--- config.mk ---
export PLATFORM = ihp-sg13g2
export DESIGN_NAME = fifo_burst_reader
export DESIGN_NICKNAME = d
export VERILOG_FILES = /design/src/rtl/fifo_burst_reader.sv
export SDC_FILE = /design/constraint.sdc
export NUM_CORES = 1
export LEC_CHECK = 0
export BUFFER_PORTS_ARGS = -buffer_cell sg13g2_buf_1
export CORE_UTILIZATION = 30
export CTS_CLUSTER_DIAMETER = 60
export DETAILED_ROUTE_END_ITERATION = 8
export PLACE_DENSITY = 0.6
export SLEW_MARGIN = 20
export SYNTH_ARGS = -nofsm -noshare
export SYNTH_HDL_FRONTEND = slang
export SYNTH_SLANG_ARGS = --single-unit
--- constraint.sdc ---
create_clock -name clk -period 1 [get_ports clk]
set_input_delay 0.05 -clock clk [delete_from_list [all_inputs] [get_ports clk]]
set_output_delay 0.05 -clock clk [all_outputs]
set_load 0.1 [all_outputs]
--- src/rtl/fifo_burst_reader.sv ---
// fifo_burst_reader: pulls a fixed-length burst of words out of a synchronous
// FIFO and replays them on a valid/ready stream. A 2-entry skid buffer hides
// the FIFO's one-cycle read latency so a word can move every cycle.
module fifo_burst_reader #(
    parameter int ADDR_WIDTH = 5,
    parameter int DATA_WIDTH = 16
) (
    input  logic                  clk,
    input  logic                  rst_n,
    input  logic                  Empty,
    output logic                  Read_EN,
    input  logic [DATA_WIDTH-1:0] Read_Data,
    input  logic                  start,
    input  logic [ADDR_WIDTH:0]   burst_len,
    output logic [DATA_WIDTH-1:0] out_data,
    output logic                  out_valid,
    input  logic                  out_ready,
    output logic                  busy,
    output logic                  done,
    output logic [ADDR_WIDTH:0]   words_read
);

    typedef enum logic [1:0] {
        ST_IDLE  = 2'd0,
        ST_READ  = 2'd1,
        ST_DRAIN = 2'd2,
        ST_DONE  = 2'd3
    } state_t;

    state_t                r_state;
    state_t                w_state_nxt;
    logic [ADDR_WIDTH:0]   r_remaining;
    logic [ADDR_WIDTH:0]   r_words_read;
    logic [ADDR_WIDTH:0]   w_rem_nxt;
    logic                  r_inflight;
    logic [1:0]            r_occ;
    logic [1:0]            w_occ_nxt;
    logic [2:0]            w_outstanding;
    logic [DATA_WIDTH-1:0] r_buf0;
    logic [DATA_WIDTH-1:0] r_buf1;
    logic                  w_rd;
    logic                  w_pop;
    logic                  w_push;

    localparam logic [ADDR_WIDTH:0] CNT_ZERO = {(ADDR_WIDTH+1){1'b0}};
    localparam logic [ADDR_WIDTH:0] CNT_ONE  = {{ADDR_WIDTH{1'b0}}, 1'b1};

    assign w_pop         = (r_occ != 2'd0) && out_ready;
    assign w_push        = r_inflight;
    assign w_outstanding = {1'b0, r_occ} + {2'b00, r_inflight};

    assign Read_EN    = w_rd;
    assign out_valid  = (r_occ != 2'd0);
    assign out_data   = r_buf0;
    assign busy       = (r_state != ST_IDLE);
    assign done       = (r_state == ST_DONE);
    assign words_read = r_words_read;

    // Read issue: only in READ, with words left, FIFO non-empty and a free buffer slot guaranteed.
    always_comb begin
        w_rd = 1'b0;
        if ((r_state == ST_READ) && (r_remaining != CNT_ZERO) && !Empty &&
            ((w_outstanding < 3'd2) || w_pop)) begin
            w_rd = 1'b1;
        end else begin
            w_rd = 1'b0;
        end
    end

    // Remaining count after this cycle's read and buffer occupancy after this cycle's push/pop.
    always_comb begin
        w_rem_nxt = r_remaining;
        w_occ_nxt = r_occ;
        if (w_rd) begin
            w_rem_nxt = r_remaining - CNT_ONE;
        end else begin
            w_rem_nxt = r_remaining;
        end
        case ({w_push, w_pop})
            2'b10:   w_occ_nxt = r_occ + 2'd1;
            2'b01:   w_occ_nxt = r_occ - 2'd1;
            default: w_occ_nxt = r_occ;
        endcase
    end

    // Next-state logic for the burst sequencer.
    always_comb begin
        w_state_nxt = r_state;
        case (r_state)
            ST_IDLE: begin
                if (start) begin
                    if (burst_len == CNT_ZERO) begin
                        w_state_nxt = ST_DONE;
                    end else begin
                        w_state_nxt = ST_READ;
                    end
                end else begin
                    w_state_nxt = ST_IDLE;
                end
            end
            ST_READ: begin
                if (w_rem_nxt == CNT_ZERO) begin
                    w_state_nxt = ST_DRAIN;
                end else begin
                    w_state_nxt = ST_READ;
                end
            end
            ST_DRAIN: begin
                // With nothing in flight there is no push, so occupancy only falls.
                if (!r_inflight && (w_occ_nxt == 2'd0)) begin
                    w_state_nxt = ST_DONE;
                end else begin
                    w_state_nxt = ST_DRAIN;
                end
            end
            ST_DONE: w_state_nxt = ST_IDLE;
            default: w_state_nxt = ST_IDLE;
        endcase
    end

    // State register.
    always_ff @(posedge clk or negedge rst_n) begin
        if (!rst_n) begin
            r_state <= ST_IDLE;
        end else begin
            r_state <= w_state_nxt;
        end
    end

    // Burst counters and the in-flight read marker.
    always_ff @(posedge clk or negedge rst_n) begin
        if (!rst_n) begin
            r_remaining  <= CNT_ZERO;
            r_words_read <= CNT_ZERO;
            r_inflight   <= 1'b0;
        end else begin
            r_inflight <= w_rd;
            if ((r_state == ST_IDLE) && start) begin
                r_remaining  <= burst_len;
                r_words_read <= CNT_ZERO;
            end else if (w_rd) begin
                r_remaining  <= w_rem_nxt;
                r_words_read <= r_words_read + CNT_ONE;
            end
        end
    end

    // Two-entry output buffer; buf0 is the head and keeps its value when the buffer empties.
    always_ff @(posedge clk or negedge rst_n) begin
        if (!rst_n) begin
            r_occ  <= 2'd0;
            r_buf0 <= {DATA_WIDTH{1'b0}};
            r_buf1 <= {DATA_WIDTH{1'b0}};
        end else begin
            r_occ <= w_occ_nxt;
            case ({w_push, w_pop})
                2'b10: begin
                    if (r_occ == 2'd0) begin
                        r_buf0 <= Read_Data;
                    end else begin
                        r_buf1 <= Read_Data;
                    end
                end
                2'b01: begin
                    if (r_occ == 2'd2) begin
                        r_buf0 <= r_buf1;
                    end
                end
                2'b11: begin
                    if (r_occ == 2'd2) begin
                        r_buf0 <= r_buf1;
                        r_buf1 <= Read_Data;
                    end else begin
                        r_buf0 <= Read_Data;
                    end
                end
                default: begin
                    r_buf0 <= r_buf0;
                end
            endcase
        end
    end

endmodule

==> flow_metrics.tcl, run 1 <==
set metrics [dict create \
    cpMostUsedCell "buf_1" \
    end_kind "register" \
    grt_start_max_net_pins 9 \
    critPathBufInv 3 \
    vias_per_cell 5.52 \
    drc 0 \
    powerDensity_nw_per_um2 1690 \
    synthesis.area_um2 4370 \
    maxCapViolCount 0 \
    grt_antenna_before_repair 0 \
    ant_nets 0 \
    syn_nets 233 \
    worstMarginPinSlew_ns 0.222 \
    critPathMaxStageDelay_ns 0.20 \
    layout_commonest_cell "buf_1" \
    rows 31 \
    htree_levels 3 \
    worstPathArrival_ns 1.19 \
    layout_setup_ws_ns -0.0900 \
    syn_avg_cell_area_um2 21.2 \
    path_class "register to register" \
    hold_class "input pin to register" \
    fin_crit_sh 1.09 \
    routed_wl_um 8630 \
    final_cell_mix "72 x buf_1, 49 x mux2_1, 41 x buf_2, 38 x dfrbpq_1, 12 x buf_4" \
    yosysTopAreaCellShare 0.550 \
    layout_min_cycle_time_ns 1.09 \
    netlist_instances 206 \
    clk_latency_ns 0.23 \
    final_nets 367 \
    die_x_um 156 \
    start_util 0.311 \
    ir_worst_vdd_uv 30100 \
    fmax_ghz 0.917 \
    yosys_register_bits 49 \
    io_buffers 52 \
    outcome "finished with violations" \
    clock-sinks 49 \
    n_antenna_cell 0 \
    taps 0 \
    die_h_um 156 \
    wl_per_cell_um 25.0 \
    cp_slowest_cell "dfrbpq_2" \
    areaGrowthSynthToFinish_pct 32.2 \
    finClkSkew_ns 0.00413 \
    hold_slack_ns 0.0185 \
    clkTransAtPathRegs_ns 0.05 \
    first_pass_iters 4 \
    placed_cell_area_um2 5110 \
    yosysWarnings 1 \
    cts_tree "done" \
    cp-start-kind "register" \
    synthTopCellsByArea "dfrbpq_1 55%, mux2_1 20%, nand2_1 2.3%, o21ai_1 2.1%, nor2_1 2.0%" \
    drv_fanout 0 \
    ys.flop_type "dfrbpq_1" \
    place.gp.congestion 0.474 \
    fin_area_um2 5770 \
    layout-drive-gt1-share 0.270 \
    grt_setup_unrepaired "yes" \
    grt_pass1_vias 2048 \
    synth_top_area_cell "dfrbpq_1" \
    die-area_um2 24200 \
    core_area_um2 14100 \
    setup_violations 17 \
    dpl.hpwl_um 6300 \
    grt_pass1_wl_um 13100 \
    grt_usage 0.0496 \
    fill_cells 856 \
    required_ns 1.10 \
    ys_seq_area_frac 0.550 \
    drtIter0Drc 132 \
    slew_headroom 0.912 \
    drv_slew 0 \
    crit_chain "nor2b_2 > buf_1 > nand2b_1 > nor2_2 > nand2_2 > inv_8 > buf_1 > nand2_1 > o21ai_1" \
    vias 1905 \
    io_pins 53 \
    crit_family "simple AND/OR/NAND/NOR gates" \
    yosysUniqueCellTypes 32 \
    hold_violations 0 \
    cts_inserted_buffers 9 \
    violations "negative setup slack" \
    overflow 0 \
    critPathMaxFanout 3 \
    clockBufferDepth 2 \
    cts_root_buf "buf_4" \
    leakage_nw 556 \
]
## power by group
part           switching [mW]  total, mW  internal [mW]
sequential              0.321       4.26           3.94
combinational            2.74       4.70           1.96
clock                   0.448      0.802          0.353
## state kept, by name, summed over array words and instances, names as in the netlist
| register | cells |
|---|---|
| r_occ | 2 |
| r_remaining | 6 |
| r_state | 2 |
| words_read | 6 |
| r_buf1 | 16 |
| r_inflight | 1 |
| out_data | 16 |
## worst paths after layout
| path | slack [ns] | cells past startpoint | to | from |
|---|---|---|---|---|
| hold / removal | 0.02 | 2 | r_buf1[13] | Read_Data[13] |
| setup / recovery | -0.09 | 9 | words_read[1] | r_state[0] |
| setup reg to reg | -0.09 | 9 | words_read[1] | r_state[0] |
| max in group asynchronous | 0.62 | 3 | r_buf1[14] | rst_n |
| hold reg to reg | 0.32 | 1 | out_data[9] | out_data[9] |
| min in group asynchronous | 0.09 | 2 | r_occ[0] | rst_n |
## cell usage after synthesis, drive strengths merged (4+ instances only)
library cell,instances
a21oi,8
a22oi,4
and2,4
buf,9
dfrbpq,49
inv,4
mux2,49
nand2,14
nand2b,6
nor2,14
nor2b,5
nor3,6
o21ai,10
or2,5
## per-stage QoR
| step | setup slack [ns] | instances | utilization | TNS [ns] | power (mW) |
|---|---|---|---|---|---|
| detailed placement | -0.00660 | 291 | 0.363 | -0.0160 | 8.51 |
| global route | -0.184 | 345 | 0.411 | -2.19 | 10.2 |
| floorplan | -0.148 | 206 | - | -2.39 | 7.58 |
| finish | -0.0900 | 345 | 0.411 | -0.506 | 9.76 |
| global placement | 0.00756 | 291 | 0.363 | 0 | 8.46 |
| CTS | -0.0256 | 333 | 0.393 | -0.0985 | 9.59 |
## logic make-up (layout without fill, tap and decap cells)
| kind of cell | count (synthesis) | in the layout | share of synthesized area |
|---|---|---|---|
| and+or+nand+nor | 65 | 65 | 0.135 |
| muxes | 49 | 49 | 0.204 |
| DFF | 49 | 49 | 0.550 |
| AOI/OAI and AO/OA | 25 | 25 | 0.0585 |
| buffers and inverters | 13 | 152 | 0.0370 |
| xor gates and xnor gates | 5 | 5 | 0.0166 |
## cell type report
cell class	instances	area (um2)	area share
sequential	49	2420	0.419
clock buffer	9	131	0.0226
multi-input combinational	144	1850	0.320
clock inverter	7	38.1	0.00660
timing repair buffer	132	1300	0.225
inverter	4	34.5	0.00597
## worst reg2reg max path, stage delays in order (launching register included)
cell and delay (ns):
dfrbpq_2 0.20, nor2b_2 0.11, buf_1 0.09, nand2b_1 0.08
nor2_2 0.09, nand2_2 0.11, inv_8 0.04, buf_1 0.08
nand2_1 0.06, o21ai_1 0.10
## routing by layer
layer,GRT usage,wire [um],vias up
Metal5,0,0,-
Metal4,0.00396,216,0
Metal3,0.0717,3400,39
Metal2,0.130,5010,832
Metal1,-,-,1034
## repair_timing
item	4_1_cts	5_1_grt
pin swaps	5	11
endpoints found under the hold margin	2	6
resized for setup	6	25
endpoints found under the setup margin	9	40
hold buffers	2	6
setup buffers	24	12
Note: power is estimated with default switching activity, not from simulation.
==> run 2: changes to the inputs <==
- ABC_AREA: unset -> 1
==> flow_metrics.tcl, run 2 <==
set metrics [dict create \
    leakage_nw 551 \
    path_class "register to register" \
    grt_pass1_wl_um 13500 \
    drc 0 \
    synth_top_cells_by_count "49 x dfrbpq_1, 40 x o21ai_1, 27 x nor2_1, 23 x nand2_1, 19 x nand2b_1" \
    reg2reg_depth 10 \
    worstMarginPinSlew_ns 0.418 \
    wl_per_cell_um 22.9 \
    yosysMostFrequentCell "dfrbpq_1" \
    vias_per_cell 5.39 \
    cts_tree "done" \
    cts_inserted_buffers 9 \
    start_util 0.305 \
    drv_slew 0 \
    outcome "finished with violations" \
    p_comb_frac 0.458 \
    cp-start-kind "register" \
    io_buffers 52 \
    yosys_register_bits 49 \
    powerDensity_nw_per_um2 1710 \
    grt_usage 0.0502 \
    layout-drive-gt1-share 0.271 \
    ir_worst_vdd_uv 11300 \
    ant_nets 0 \
    intPower_mw 5.80 \
    synth_top_area_cell "dfrbpq_1" \
    layout_commonest_cell "buf_1" \
    syn_avg_cell_area_um2 17.5 \
    final_cell_mix "70 x buf_1, 46 x dfrbpq_1, 40 x o21ai_1, 32 x buf_2, 22 x nor2_1" \
    clockBufferDepth 2 \
    hold_buffers 0 \
    yosysTopAreaCellShare 0.566 \
    yosysWarnings 1 \
    final_nets 384 \
    layout.cells.non_filler 362 \
    die_x_um 154 \
    grt_antenna_before_repair 0 \
    seqPwrFrac 0.456 \
    drtIter0Drc 100 \
    syn_nets 269 \
    setup_violations 13 \
    dpl.hpwl_um 6520 \
    vias 1950 \
    finClkSkew_ns 0.00398 \
    fin_area_um2 5470 \
    clock-sinks 49 \
    swShare 0.379 \
    layout_min_cycle_time_ns 1.06 \
    taps 0 \
    min_path_cells 3 \
    yosysUniqueCellTypes 27 \
    first_pass_iters 4 \
    ys.flop_type "dfrbpq_1" \
    grt_start_max_net_pins 9 \
    htree_levels 3 \
    fmax_ghz 0.948 \
    hold_violations 0 \
    violations "negative setup slack" \
    drv_fanout 0 \
    clk_latency_ns 0.23 \
    grt_setup_unrepaired "yes" \
    grt_pass1_vias 2132 \
    clockPowerShare 0.086 \
    worstPathArrival_ns 1.16 \
    netlist_instances 242 \
    critPathMaxFanout 6 \
    switchingPower_mw 3.54 \
    placed_cells 335 \
    hold_class "input pin to register" \
    synthTopCellsByArea "dfrbpq_1 57%, o21ai_1 8.6%, mux2_1 6.8%, nor2_1 4.6%, nand2b_1 4.1%" \
    overflow 0 \
    areaGrowthSynthToFinish_pct 28.9 \
    maxCapViolCount 0 \
    end_kind "register" \
    clkTransAtPathRegs_ns 0.05 \
    rows 31 \
    ys_seq_area_frac 0.566 \
    place.gp.congestion 0.475 \
    cts_root_buf "buf_4" \
    n_antenna_cell 0 \
    die_h_um 154 \
    die-area_um2 23700 \
    io_pins 53 \
    routed_wl_um 8280 \
    core_area_um2 13900 \
    fin_crit_sh 1.06 \
    slew_headroom 0.833 \
    layout_setup_ws_ns -0.0550 \
    required_ns 1.11 \
    tns_ns -0.356 \
    placed_cell_area_um2 5110 \
    synthesis.area_um2 4240 \
]
-- run 2: critical path, cell delays in order, from the launching register on --
cell and delay, ns:
dfrbpq_2 0.20, inv_4 0.03, nor2_2 0.07, nand2b_2 0.06
a21oi_2 0.09, nand2_2 0.13, buf_1 0.10, nor2b_2 0.06
buf_2 0.09, nor2_1 0.04, nor3_2 0.08
-- run 2: layout make-up --
type | instances | area [um2]
Multi-Input combinational cell | 165 | 1740
Clock buffer | 9 | 131
Fill cell | 905 | 8420
Clock inverter | 7 | 38.1
Timing Repair Buffer | 112 | 1020
Sequential cell | 49 | 2410
Inverter | 20 | 138
-- run 2: worst paths after layout --
check | from | endpoint | slack (ns)
setup / recovery | r_state[0] | words_read[1] | -0.06
hold / removal | burst_len[5] | r_remaining[5] | 0.02
setup reg to reg | r_state[0] | words_read[1] | -0.06
hold reg to reg | out_data[3] | out_data[3] | 0.29
max in group asynchronous | rst_n | r_buf1[8] | 0.57
min in group asynchronous | rst_n | r_buf1[13] | 0.21
-- run 2: routing by layer --
layer,vias to the layer above,track usage,routed length [um]
Metal2,859,0.138,4870
Metal3,16,0.0713,3330
Metal1,1075,-,-
Metal5,-,0,0
Metal4,0,0,76
-- run 2: through the flow --
step | power [mW] | setup slack, ns | util | hold slack (ns)
5_1_grt | 9.89 | -0.154 | 0.394 | 0.00220
3_5_place_dp | 8.38 | -0.0397 | 0.368 | 0.242
2_1_floorplan | 7.42 | -0.259 | - | 0.143
6_report | 9.34 | -0.0550 | 0.394 | 0.0153
3_3_place_gp | 8.34 | 0.00520 | 0.368 | 0.247
4_1_cts | 9.32 | -0.0686 | 0.389 | 0.00687
-- run 2: power groups by stage --
| stage | registers (mW) | logic (mW) | clock network [mW] |
|---|---|---|---|
| final | 4.26 | 4.28 | 0.804 |
| after CTS | 4.27 | 4.22 | 0.830 |
| after global placement | 4.28 | 4.06 | 0 |
| after detailed placement | 4.30 | 4.08 | 0 |
| after floorplan | 5.50 | 1.92 | 0 |
| after global routing | 4.34 | 4.64 | 0.916 |
-- run 2: cell families after synthesis --
group | share of synthesized area
AO/OA/AOI/OAI | 0.111
AND/OR/NAND/NOR | 0.195
multiplexers | 0.0684
flip-flops | 0.566
buffers and inverters | 0.0492
XOR/XNOR | 0.0103
-- run 2: repair_timing --
item,CTS,global route
pin swaps,6,13
resized for setup,11,14
setup buffers,9,4
endpoints found under the setup margin,11,44
cloned,0,0
==> run 3: changes to the inputs <==
- BUFFER_PORTS_ARGS: -buffer_cell sg13g2_buf_1 -> -buffer_cell sg13g2_buf_4
==> flow_metrics.tcl, run 3 (same netlist as run 2, synthesis figures left out) <==
set metrics [dict create \
    outcome "finished with violations" \
    violations "negative setup slack" \
    fmax_ghz 0.967 \
    drtIter0Drc 57 \
    grt_pass1_wl_um 13100 \
    critPathMaxStageDelay_ns 0.21 \
    r2r_end "words_read[5]" \
    io_pins 53 \
    cpMostUsedCell "nor3_2" \
    routed_wl_um 8380 \
    ir_worst_vdd_uv 12100 \
    cp_slowest_cell "dfrbpq_2" \
    dpl.hpwl_um 6410 \
    ant_nets 0 \
    hold_start "burst_len[5]" \
    end_kind "register" \
    n_antenna_cell 0 \
    critPathBufInv 2 \
    grt_antenna_before_repair 0 \
    drv_fanout 0 \
    rows 31 \
    worstPathArrival_ns 1.16 \
    taps 0 \
    first_pass_iters 4 \
    reg2reg_depth 9 \
    die-area_um2 23700 \
    crit_chain "inv_4 > nor2_2 > nand2b_2 > a21oi_2 > nand2_2 > buf_4 > nor3_2 > and3_1 > nor3_2" \
    place.gp.congestion 0.471 \
    intPower_mw 6.15 \
    grt_usage 0.0486 \
    io_buffers 52 \
    clockPowerShare 0.083 \
    setup_violations 9 \
    slew_headroom 0.920 \
    drc 0 \
    layout_commonest_cell "buf_4" \
    swShare 0.367 \
    layout.cells.non_filler 376 \
    hold_class "input pin to register" \
    layout_min_cycle_time_ns 1.03 \
    hold_end "r_remaining[5]" \
    wl_per_cell_um 22.3 \
    fin_crit_sh 1.03 \
    clk_latency_ns 0.23 \
    vias_per_cell 5.26 \
    leakage_nw 535 \
    clockBufferDepth 2 \
    die_h_um 154 \
    grt_setup_unrepaired "yes" \
    r2r-start "r_state[0]" \
    clkTransAtPathRegs_ns 0.05 \
    final_nets 398 \
    overflow 0 \
    p_comb_frac 0.478 \
    finClkSkew_ns 0.00503 \
    vias 1976 \
    required_ns 1.12 \
    grt_pass1_vias 2080 \
    cts_inserted_buffers 9 \
    layout-drive-gt1-share 0.340 \
    maxCapViolCount 0 \
    hold_violations 0 \
    clock-sinks 49 \
    switchingPower_mw 3.57 \
    grt_start_max_net_pins 9 \
    placed_cells 331 \
    final_cell_mix "66 x buf_4, 46 x dfrbpq_1, 40 x o21ai_1, 32 x buf_1, 24 x nor2_1" \
    start_util 0.305 \
    cp-start-kind "register" \
    drv_slew 0 \
    seqPwrFrac 0.439 \
    critPathMaxFanout 4 \
    min_path_cells 3 \
    worstMarginPinSlew_ns 0.200 \
    powerDensity_nw_per_um2 1600 \
    path_class "register to register" \
    worstSetupStartpoint "r_state[0]" \
    areaGrowthSynthToFinish_pct 43.4 \
    die_x_um 154 \
    crit_family "simple AND/OR/NAND/NOR gates" \
    layout_setup_ws_ns -0.0345 \
    r2r_slack_ns -0.03 \
    htree_levels 3 \
    fin_util 0.438 \
    core_area_um2 13900 \
    cts_tree "done" \
    cts_root_buf "buf_4" \
]
run 3: changes by cell type in the layout (fill, tap and decap cells not counted):
cell	delta
buf_4	+53
buf_1	-38
buf_2	-20
dlygate4sd3_1	+18
nor2_1	+2
nor2_2	-2
a21oi_1	+1
a21oi_2	-1
buf_8	+1
inv_2	-1
inv_4	+1
nand2_1	+1
nand2_2	-1
run 3: worst max-delay path by stage:
stage	to	slack, ns	cells past startpoint
5_1_grt	words_read[5]	-0.15	9
3_3_place_gp	r_state[0]	-0.009	12
2_1_floorplan	r_state[1]	-0.26	6
4_1_cts	words_read[5]	-0.05	9
6_report	words_read[5]	-0.03	9
3_5_place_dp	r_state[0]	-0.03	12
run 3: repair_timing:
| action | in CTS | in global routing |
|---|---|---|
| pin swaps | 8 | 9 |
| gates resized for setup | 9 | 22 |
| hold buffers | 2 | 16 |
| setup buffers | 5 | 6 |
| endpoints found under the setup margin | 23 | 35 |
| endpoints found under the hold margin | 2 | 16 |
run 3: area by class of cell:
class / instances / area, um2
fillers: 835 / 7810
inverters: 20 / 142
flip-flops and latches: 49 / 2410
clock buffers: 9 / 131
multi-input cells: 165 / 1720
clock inverters: 7 / 38.1
repair buffers: 126 / 1650
run 3: power by group through the flow:
stage / Combinational (mW) / Sequential, mW / Clock (mW)
2_1_floorplan: 1.92 / 5.50 / 0
3_3_place_gp: 4.23 / 4.30 / 0
3_5_place_dp: 4.26 / 4.32 / 0
4_1_cts: 4.40 / 4.28 / 0.837
5_1_grt: 4.96 / 4.35 / 0.909
6_report: 4.65 / 4.27 / 0.804
run 3: metal layers:
layer | global-route usage | wire length, um | up-vias
Metal4 | 0.000579 | 91 | 0
Metal5 | 0 | 0 | -
Metal1 | - | - | 1107
Metal3 | 0.0680 | 3180 | 16
Metal2 | 0.134 | 5120 | 853
run 3: worst min-delay path: stages:
cell	delay [ns]
buf_4	0.06
inv_1	0.05
o21ai_1	0.06
run 3: stage by stage:
| step | setup WS, ns | total power, mW | TNS [ns] | hold slack [ns] | cell area [um2] |
|---|---|---|---|---|---|
| floorplan | -0.259 | 7.42 | -4.66 | 0.143 | 4370 |
| global placement | -0.00897 | 8.53 | -0.00897 | 0.229 | 5380 |
| detailed placement | -0.0340 | 8.58 | -0.0901 | 0.226 | 5380 |
| CTS | -0.0531 | 9.52 | -0.403 | 0.000581 | 5660 |
| global route | -0.148 | 10.2 | -2.37 | 0.000710 | 6090 |
| finish | -0.0345 | 9.72 | -0.142 | 0.0139 | 6090 |
